===== src/rtl/score_pkg.sv =====
// rtl/score_pkg.sv - shared types, constants and helpers for the score display
// Contents: converter state type, SEG_BLANK, seg7 decode, points lookup, max_score.
package score_pkg;

  typedef enum logic [1:0] {
    CONV_IDLE,
    CONV_SHIFT,
    CONV_LOAD
  } conv_state_t;

  // Active-low segments, bit 0 = segment a.
  localparam logic [6:0] SEG_BLANK = 7'b1111111;

  function automatic logic [6:0] seg7(input logic [3:0] nib);
    logic [6:0] s;
    case (nib)
      4'd0:    s = 7'b1000000;
      4'd1:    s = 7'b1111001;
      4'd2:    s = 7'b0100100;
      4'd3:    s = 7'b0110000;
      4'd4:    s = 7'b0011001;
      4'd5:    s = 7'b0010010;
      4'd6:    s = 7'b0000010;
      4'd7:    s = 7'b1111000;
      4'd8:    s = 7'b0000000;
      4'd9:    s = 7'b0010000;
      default: s = SEG_BLANK;
    endcase
    return s;
  endfunction

  // Zero means the event carries no score and is ignored.
  function automatic logic [3:0] points(input logic [2:0] lines);
    logic [3:0] p;
    case (lines)
      3'd1:    p = 4'd1;
      3'd2:    p = 4'd3;
      3'd3:    p = 4'd5;
      3'd4:    p = 4'd8;
      default: p = 4'd0;
    endcase
    return p;
  endfunction

  function automatic int unsigned max_score(input int digits);
    int unsigned r;
    r = 1;
    for (int i = 0; i < digits; i++) r = r * 10;
    return r - 1;
  endfunction

endpackage


===== src/rtl/score_bcd_display_if.sv =====
// rtl/score_bcd_display_if.sv - game-logic to score display signal bundle
// master: game logic (drives clear, line_valid, lines_cleared, game_over)
// slave : score display (drives score, busy, hex)
interface score_bcd_display_if #(
  parameter int NUM_DIGITS = 6,
  parameter int SCORE_W    = 20
);
  logic                       clear;
  logic                       line_valid;
  logic [2:0]                 lines_cleared;
  logic                       game_over;
  logic [SCORE_W-1:0]         score;
  logic                       busy;
  logic [NUM_DIGITS-1:0][6:0] hex;

  modport master (
    output clear, line_valid, lines_cleared, game_over,
    input  score, busy, hex
  );

  modport slave (
    input  clear, line_valid, lines_cleared, game_over,
    output score, busy, hex
  );
endinterface


===== src/rtl/score_bcd_display_bin2bcd.sv =====
// rtl/score_bcd_display_bin2bcd.sv - sequential double-dabble binary to BCD converter
// Ports: clk, reset_n (async, active-low), start (accepted in IDLE), bin (value
// captured on start), busy (not IDLE), done (LOAD cycle), bcd (working digits, final during done).
module bin2bcd_seq
  import score_pkg::*;
#(
  parameter int SCORE_W    = 20,
  parameter int NUM_DIGITS = 6
) (
  input  logic                    clk,
  input  logic                    reset_n,
  input  logic                    start,
  input  logic [SCORE_W-1:0]      bin,
  output logic                    busy,
  output logic                    done,
  output logic [4*NUM_DIGITS-1:0] bcd
);
  localparam int BW = 4 * NUM_DIGITS;
  localparam int CW = $clog2(SCORE_W + 1);

  conv_state_t        state, state_nx;
  logic [SCORE_W-1:0] sh;
  logic [BW-1:0]      work, work_adj;
  logic [CW-1:0]      cnt;

  // Add-3 correction on every nibble that would overflow a decimal digit when doubled.
  always_comb begin
    work_adj = work;
    for (int i = 0; i < NUM_DIGITS; i++) begin
      if (work[4*i +: 4] >= 4'd5) work_adj[4*i +: 4] = work[4*i +: 4] + 4'd3;
    end
  end

  always_comb begin
    state_nx = state;
    case (state)
      CONV_IDLE:  if (start) state_nx = CONV_SHIFT;
      CONV_SHIFT: if (cnt == CW'(SCORE_W - 1)) state_nx = CONV_LOAD;
      CONV_LOAD:  state_nx = CONV_IDLE;
      default:    state_nx = CONV_IDLE;
    endcase
  end

  always_ff @(posedge clk or negedge reset_n) begin
    if (!reset_n) state <= CONV_IDLE;
    else          state <= state_nx;
  end

  always_ff @(posedge clk or negedge reset_n) begin
    if (!reset_n) begin
      sh   <= '0;
      work <= '0;
      cnt  <= '0;
    end else if (state == CONV_IDLE && start) begin
      sh   <= bin;
      work <= '0;
      cnt  <= '0;
    end else if (state == CONV_SHIFT) begin
      work <= {work_adj[BW-2:0], sh[SCORE_W-1]};
      sh   <= {sh[SCORE_W-2:0], 1'b0};
      cnt  <= cnt + 1'b1;
    end
  end

  assign busy = (state != CONV_IDLE);
  assign done = (state == CONV_LOAD);
  assign bcd  = work;
endmodule


===== src/rtl/score_bcd_display.sv =====
// rtl/score_bcd_display.sv - Tetris score accumulator with BCD seven-segment display
// Ports: clk, reset_n (async, active-low), bus (slave): clear, line_valid,
// lines_cleared, game_over in; score, busy, hex (active-low, digit 0 = LSD) out.
module score_bcd_display
  import score_pkg::*;
#(
  parameter int NUM_DIGITS = 6,
  parameter int SCORE_W    = 20,
  parameter int BLANK_LZ   = 1,
  parameter int BLINK_DIV  = 25000000
) (
  input logic                clk,
  input logic                reset_n,
  score_bcd_display_if.slave bus
);
  localparam logic [SCORE_W-1:0] MAX_SCORE = SCORE_W'(max_score(NUM_DIGITS));
  localparam int BCW = (BLINK_DIV > 1) ? $clog2(BLINK_DIV) : 1;

  // Event inputs are registered once; the score follows one cycle later.
  logic       ev_valid, ev_clear;
  logic [3:0] ev_points;

  logic [SCORE_W-1:0]      score_q, score_nx;
  logic [SCORE_W:0]        sum;
  logic                    dirty;
  logic                    conv_start, conv_busy, conv_done;
  logic [4*NUM_DIGITS-1:0] conv_bcd, disp;
  logic [BCW-1:0]          blink_cnt;
  logic                    blink_on;
  logic                    lz_run;
  logic [NUM_DIGITS-1:0][6:0] hex_nx;

  always_ff @(posedge clk or negedge reset_n) begin
    if (!reset_n) begin
      ev_valid  <= 1'b0;
      ev_clear  <= 1'b0;
      ev_points <= '0;
    end else begin
      ev_valid  <= bus.line_valid && (points(bus.lines_cleared) != 4'd0);
      ev_clear  <= bus.clear;
      ev_points <= points(bus.lines_cleared);
    end
  end

  // Saturating add; clear wins over a simultaneous event.
  always_comb begin
    sum      = {1'b0, score_q} + (SCORE_W + 1)'(ev_points);
    score_nx = score_q;
    if (ev_clear)      score_nx = '0;
    else if (ev_valid) score_nx = (sum > {1'b0, MAX_SCORE}) ? MAX_SCORE : sum[SCORE_W-1:0];
  end

  // A conversion is only started from IDLE, so a mid-conversion update leaves
  // dirty set and re-triggers once the running conversion has been displayed.
  assign conv_start = dirty && !conv_busy;

  always_ff @(posedge clk or negedge reset_n) begin
    if (!reset_n) begin
      score_q <= '0;
      dirty   <= 1'b0;
    end else begin
      score_q <= score_nx;
      if (ev_clear || (score_nx != score_q)) dirty <= 1'b1;
      else if (conv_start)                   dirty <= 1'b0;
    end
  end

  bin2bcd_seq #(
    .SCORE_W    (SCORE_W),
    .NUM_DIGITS (NUM_DIGITS)
  ) u_bin2bcd (
    .clk     (clk),
    .reset_n (reset_n),
    .start   (conv_start),
    .bin     (score_q),
    .busy    (conv_busy),
    .done    (conv_done),
    .bcd     (conv_bcd)
  );

  // Display only changes on a finished conversion, so it is never torn.
  always_ff @(posedge clk or negedge reset_n) begin
    if (!reset_n)       disp <= '0;
    else if (conv_done) disp <= conv_bcd;
  end

  always_ff @(posedge clk or negedge reset_n) begin
    if (!reset_n) begin
      blink_cnt <= '0;
      blink_on  <= 1'b1;
    end else if (!bus.game_over) begin
      blink_cnt <= '0;
      blink_on  <= 1'b1;
    end else if (blink_cnt == BCW'(BLINK_DIV - 1)) begin
      blink_cnt <= '0;
      blink_on  <= ~blink_on;
    end else begin
      blink_cnt <= blink_cnt + 1'b1;
    end
  end

  // Walk from the most significant digit down; lz_run stays set while every
  // digit seen so far is zero. Digit 0 is never blanked by this rule.
  always_comb begin
    lz_run = 1'b1;
    hex_nx = '0;
    for (int k = NUM_DIGITS - 1; k >= 0; k--) begin
      lz_run = lz_run && (disp[4*k +: 4] == 4'd0);
      if (!blink_on || ((BLANK_LZ != 0) && (k != 0) && lz_run)) hex_nx[k] = SEG_BLANK;
      else                                                      hex_nx[k] = seg7(disp[4*k +: 4]);
    end
  end

  assign bus.score = score_q;
  assign bus.busy  = conv_busy || dirty;
  assign bus.hex   = hex_nx;
endmodule


===== src/flat_wrapper.sv =====
// flat-port wrapper written by rule: the top's interface ports become plain ports
module score_bcd_display_flat import score_pkg::*;
#(
  parameter int NUM_DIGITS = 6,
  parameter int SCORE_W    = 20,
  parameter int BLANK_LZ   = 1,
  parameter int BLINK_DIV  = 25000000
)
  (clk, reset_n, bus_clear, bus_line_valid, bus_lines_cleared, bus_game_over, bus_score, bus_busy, bus_hex);
  score_bcd_display_if #(.NUM_DIGITS(NUM_DIGITS), .SCORE_W(SCORE_W)) bus_i ();
  input logic clk;
  input logic reset_n;
  input wire logic [$bits(bus_i.clear)-1:0] bus_clear;
  input wire logic [$bits(bus_i.line_valid)-1:0] bus_line_valid;
  input wire logic [$bits(bus_i.lines_cleared)-1:0] bus_lines_cleared;
  input wire logic [$bits(bus_i.game_over)-1:0] bus_game_over;
  output wire logic [$bits(bus_i.score)-1:0] bus_score;
  output wire logic [$bits(bus_i.busy)-1:0] bus_busy;
  output wire logic [$bits(bus_i.hex)-1:0] bus_hex;
  assign bus_i.clear = bus_clear;
  assign bus_i.line_valid = bus_line_valid;
  assign bus_i.lines_cleared = bus_lines_cleared;
  assign bus_i.game_over = bus_game_over;
  assign bus_score = bus_i.score;
  assign bus_busy = bus_i.busy;
  assign bus_hex = bus_i.hex;
  score_bcd_display #(.NUM_DIGITS(NUM_DIGITS), .SCORE_W(SCORE_W), .BLANK_LZ(BLANK_LZ), .BLINK_DIV(BLINK_DIV)) u_core (.clk(clk), .reset_n(reset_n), .bus(bus_i));
endmodule

===== config.mk =====
export PLATFORM = asap7
export DESIGN_NAME = score_bcd_display_flat
export DESIGN_NICKNAME = d
export VERILOG_FILES = /design/src/rtl/score_pkg.sv /design/src/rtl/score_bcd_display_if.sv /design/src/rtl/score_bcd_display_bin2bcd.sv /design/src/rtl/score_bcd_display.sv /design/src/flat_wrapper.sv
export SDC_FILE = /design/constraint.sdc
export NUM_CORES = 1
export LEC_CHECK = 0
export BUFFER_PORTS_ARGS = -buffer_cell BUFx3_ASAP7_75t_R
export CORE_ASPECT_RATIO = 0.7
export CORE_MARGIN = 1
export CORE_UTILIZATION = 60
export CORNER = BC
export DETAILED_ROUTE_END_ITERATION = 10
export PLACE_DENSITY = 0.91
export SLEW_MARGIN = 20
export SYNTH_ARGS = -nofsm -noshare
export SYNTH_HDL_FRONTEND = slang
export SYNTH_SLANG_ARGS = --single-unit

===== constraint.sdc =====
# times in ps, capacitances in fF
create_clock -name clk -period 835 [get_ports clk]
set_input_delay 83.5 -clock clk [delete_from_list [all_inputs] [get_ports clk]]
set_output_delay 83.5 -clock clk [all_outputs]
set_load 2 [all_outputs]

==> flow_metrics.env <==
export IMPL_ys_seq_area_share_pct=40.2
export IMPL_seq_area_sq_um=48.5
export IMPL_root_buffer="BUFx4"
export IMPL_max_clock_freq_mhz=2340
export IMPL_grt_start_max_net_pins=68
export IMPL_dieHeight_um=13.9
export IMPL_final_max_slew_violation_count=0
export IMPL_worstPathCellList="AND3x1 > AND3x1 > AO21x1 > OA21x2 > OA21x2 > OA21x2 > AOI21x1 > OA211x2 > INVx1 > BUFx3"
export IMPL_cts_buffers=17
export IMPL_die_x_um=19.0
export IMPL_syn_area_per_cell_sq_um=0.133
export IMPL_critPathLaunchType="flop"
export IMPL_clkTransAtPathRegs_ps=11
export IMPL_cpMaxStageDelayCell="DFFASRHQNx1"
export IMPL_p_int_uw=1020
export IMPL_rows=43
export IMPL_cp_num_buf_inv=2
export IMPL_htree_levels=4
export IMPL_worstSetupStartpoint="u_core.disp[21]"
export IMPL_clockBufferDepth=2
export IMPL_placed_area_sq_um=130
export IMPL_synth_distinct_cells=41
export IMPL_p_leak_uw=0.0728
export IMPL_worstReg2RegStart="u_core.ev_valid"
export IMPL_ys_ff_latch=128
export IMPL_holdCritPathClass="primary input to flop"
export IMPL_cp_arrival_ps=344
export IMPL_synth_ff_type="DFFASRHQNx1"
export IMPL_drt_antenna_violating_nets=0
export IMPL_power_total_uw=1740
export IMPL_power_frac_clock_pct=14.3
export IMPL_clock_skew_ps=3.69
export IMPL_nNetsFinal=1067
export IMPL_avgViaCountPerCell=7.90
export IMPL_synthAdderAreaFrac_pct=0.712
export IMPL_cts_setup_buffers=0
export IMPL_yosys_area_share_simple_pct=21.8
export IMPL_area_growth_pct=12.1
export IMPL_grt_pass1_wl_um=3790
export IMPL_cts_resized=0
export IMPL_peakVddDrop_v=0.00928
export IMPL_core_area_sq_um=196
export IMPL_start_util_pct=61.6
export IMPL_final_setup_viol_count=0
export IMPL_whs_ps=19.4
export IMPL_maxCapViolations=0
export IMPL_drc=0
export IMPL_yosys_warnings=1
export IMPL_grt_use_total_pct=10.8
export IMPL_dieArea_sq_um=263
export IMPL_synth_comb_area_leader="compound AO/OA/AOI/OAI gates"
export IMPL_share_comb_of_total_power_pct=64.8
export IMPL_p_sw_uw=712
export IMPL_fin_area_sq_um=135
export IMPL_wl_per_cell_um=2.03
export IMPL_power_frac_seq_pct=20.9
export IMPL_crit_top_cell="OA21x2"
export IMPL_clk_latency_ps=62
export IMPL_multi_input_area_sq_um=62.9
export IMPL_critPathMaxFanout=9
export IMPL_synthArstFlopShare_pct=100
export IMPL_status="complete, no violations"
export IMPL_finalHoldViolCount=0
export IMPL_syn_instance_count=905
export IMPL_hp_start="bus_clear"
export IMPL_post_route_cells_drive_above_1_share_pct=26.9
export IMPL_port_buffers=70
export IMPL_rsz0062_at_grt="no"
export IMPL_cts_tree="done"
export IMPL_place_gp_congestion=0.602
export IMPL_fillers=944
export IMPL_critPathRequiredTime_ps=752
export IMPL_pin_count=71
export IMPL_max_stage_delay_ps=64
export IMPL_min_period_ps=427
export IMPL_first_iter_violations=309
export IMPL_n_antenna_cell=0
export IMPL_synth_compound_area_share_pct=26.8
export IMPL_crit_type="flop to output pin"
export IMPL_routed_wl_um=2350
export IMPL_dr_total_vias=9144
export IMPL_synth_area_sq_um=121
export IMPL_end_kind="output pin"
export IMPL_setup_tns_final_ps=0
export IMPL_power_density_nw_per_um2=12800
export IMPL_slew_headroom_pct=31.5
export IMPL_dp_hpwl_um=1670
export IMPL_p_sw_share_pct=41.0
export IMPL_synth_xor_area_share_pct=2.80
export IMPL_grt_overflow=0
export IMPL_tightest_slew_ps=219
export IMPL_grt_pass1_vias=7846
export IMPL_cp_top_family="compound AO/OA/AOI/OAI gates"
export IMPL_dr_pass1_iters=4
export IMPL_cts_sinks=128
export IMPL_fin_crit_sh_pct=51.2
export IMPL_ctsHoldBuffers=0
## logic make-up after synthesis
kind of cell	count (synthesis)
simple gates	294
compound gates	294
buf+inv	161
flops	128
fa+ha+maj	6
other cells	1
xor+xnor	21
## through the flow
stage               worst slack, ps  utilization, %  std cells
finish                          408            69.0       1157
global route                    393            69.0       1157
CTS                             409            68.8       1155
detailed placement              422            66.2       1123
global placement                431            66.2       1123
floorplan                       442               -       1032
## metal layers
layer | vias to the layer above | GRT usage, % | wire, um
M2 | 4892 | 27.3 | 832
M6 | 0 | 0 | 0
M7 | - | 0 | 0
M3 | 827 | 20.1 | 1130
M5 | 0 | 1.92 | 41
M1 | 3343 | - | -
M4 | 82 | 3.57 | 351
## placed cells by master, fill, tap and decap left out, types with 43 or more instances in the layout
cell type,Yosys,final
DFFASRHQNx1,128,128
TIEHIx1,1,128
AO21x1,92,92
INVx1,92,92
BUFx3,3,71
NAND2x1,68,68
OR3x1,62,62
AND3x1,55,55
OA21x2,53,53
OAI21x1,43,43
## power groups by stage
stage	clock network, uW	registers [uW]	logic, uW
6_report	249	362	1120
5_1_grt	258	368	1170
4_1_cts	250	361	1130
3_5_place_dp	0	364	1120
3_3_place_gp	0	362	1110
2_1_floorplan	0	306	841
## flip-flops by register name, summed over array words and instances, names as in the netlist
register	count
u_core.blink_cnt	25
u_core.disp	24
u_core.u_bin2bcd.bcd	24
u_core.bus.score	20
u_core.u_bin2bcd.sh	20
u_core.u_bin2bcd.cnt	5
u_core.ev_points	4
u_core.u_bin2bcd.state	2
u_core.blink_on	1
u_core.dirty	1
u_core.ev_clear	1
u_core.ev_valid	1
## Yosys cell counts (2+ instances only)
master / instances / share of area [%]
AND2x2: 28 / 2.0
AND3x1: 55 / 4.0
AND4x1: 8 / 0.68
AND5x1: 2 / 0.19
AO21x1: 92 / 6.7
AO221x1: 10 / 1.2
AO22x1: 8 / 0.87
AO32x1: 19 / 1.8
AOI21x1: 16 / 1.5
BUFx2: 59 / 3.6
BUFx3: 3 / 0.22
BUFx6f: 3 / 0.36
DFFASRHQNx1: 128 / 40
INVx1: 92 / 3.3
INVx2: 3 / 0.14
MAJx2: 5 / 0.54
NAND2x1: 68 / 4.9
NOR2x1: 27 / 2.0
OA211x2: 23 / 2.2
OA21x2: 53 / 4.5
OA22x2: 20 / 2.4
OAI21x1: 43 / 4.2
OAI22x1: 4 / 0.48
OR2x2: 23 / 1.7
OR3x1: 62 / 4.5
OR4x1: 14 / 1.2
OR4x2: 2 / 0.19
OR5x1: 4 / 0.39
XNOR2x2: 12 / 1.6
XOR2x2: 8 / 1.1
## layout make-up
class / count / share of cell area [%]
Tap cell: 86 / 1.85
Sequential cell: 128 / 35.8
Clock buffer: 21 / 3.06
Multi-Input combinational cell: 615 / 46.4
Inverter: 95 / 3.10
Tie cell: 128 / 4.13
Timing Repair Buffer: 73 / 4.89
Clock inverter: 11 / 0.700
## path summary, 6_finish.rpt
path	slack, ps	cells past startpoint	to
max	408	10	bus_hex[11]
min	19	1	u_core.ev_clear
max reg2reg	414	10	u_core.dirty
min reg2reg	38	1	u_core.u_bin2bcd.sh[10]
max in group asynchronous	657	2	u_core.disp[10]
min in group asynchronous	38	1	u_core.ev_points[2]
Power figures use the tool's default switching activity.
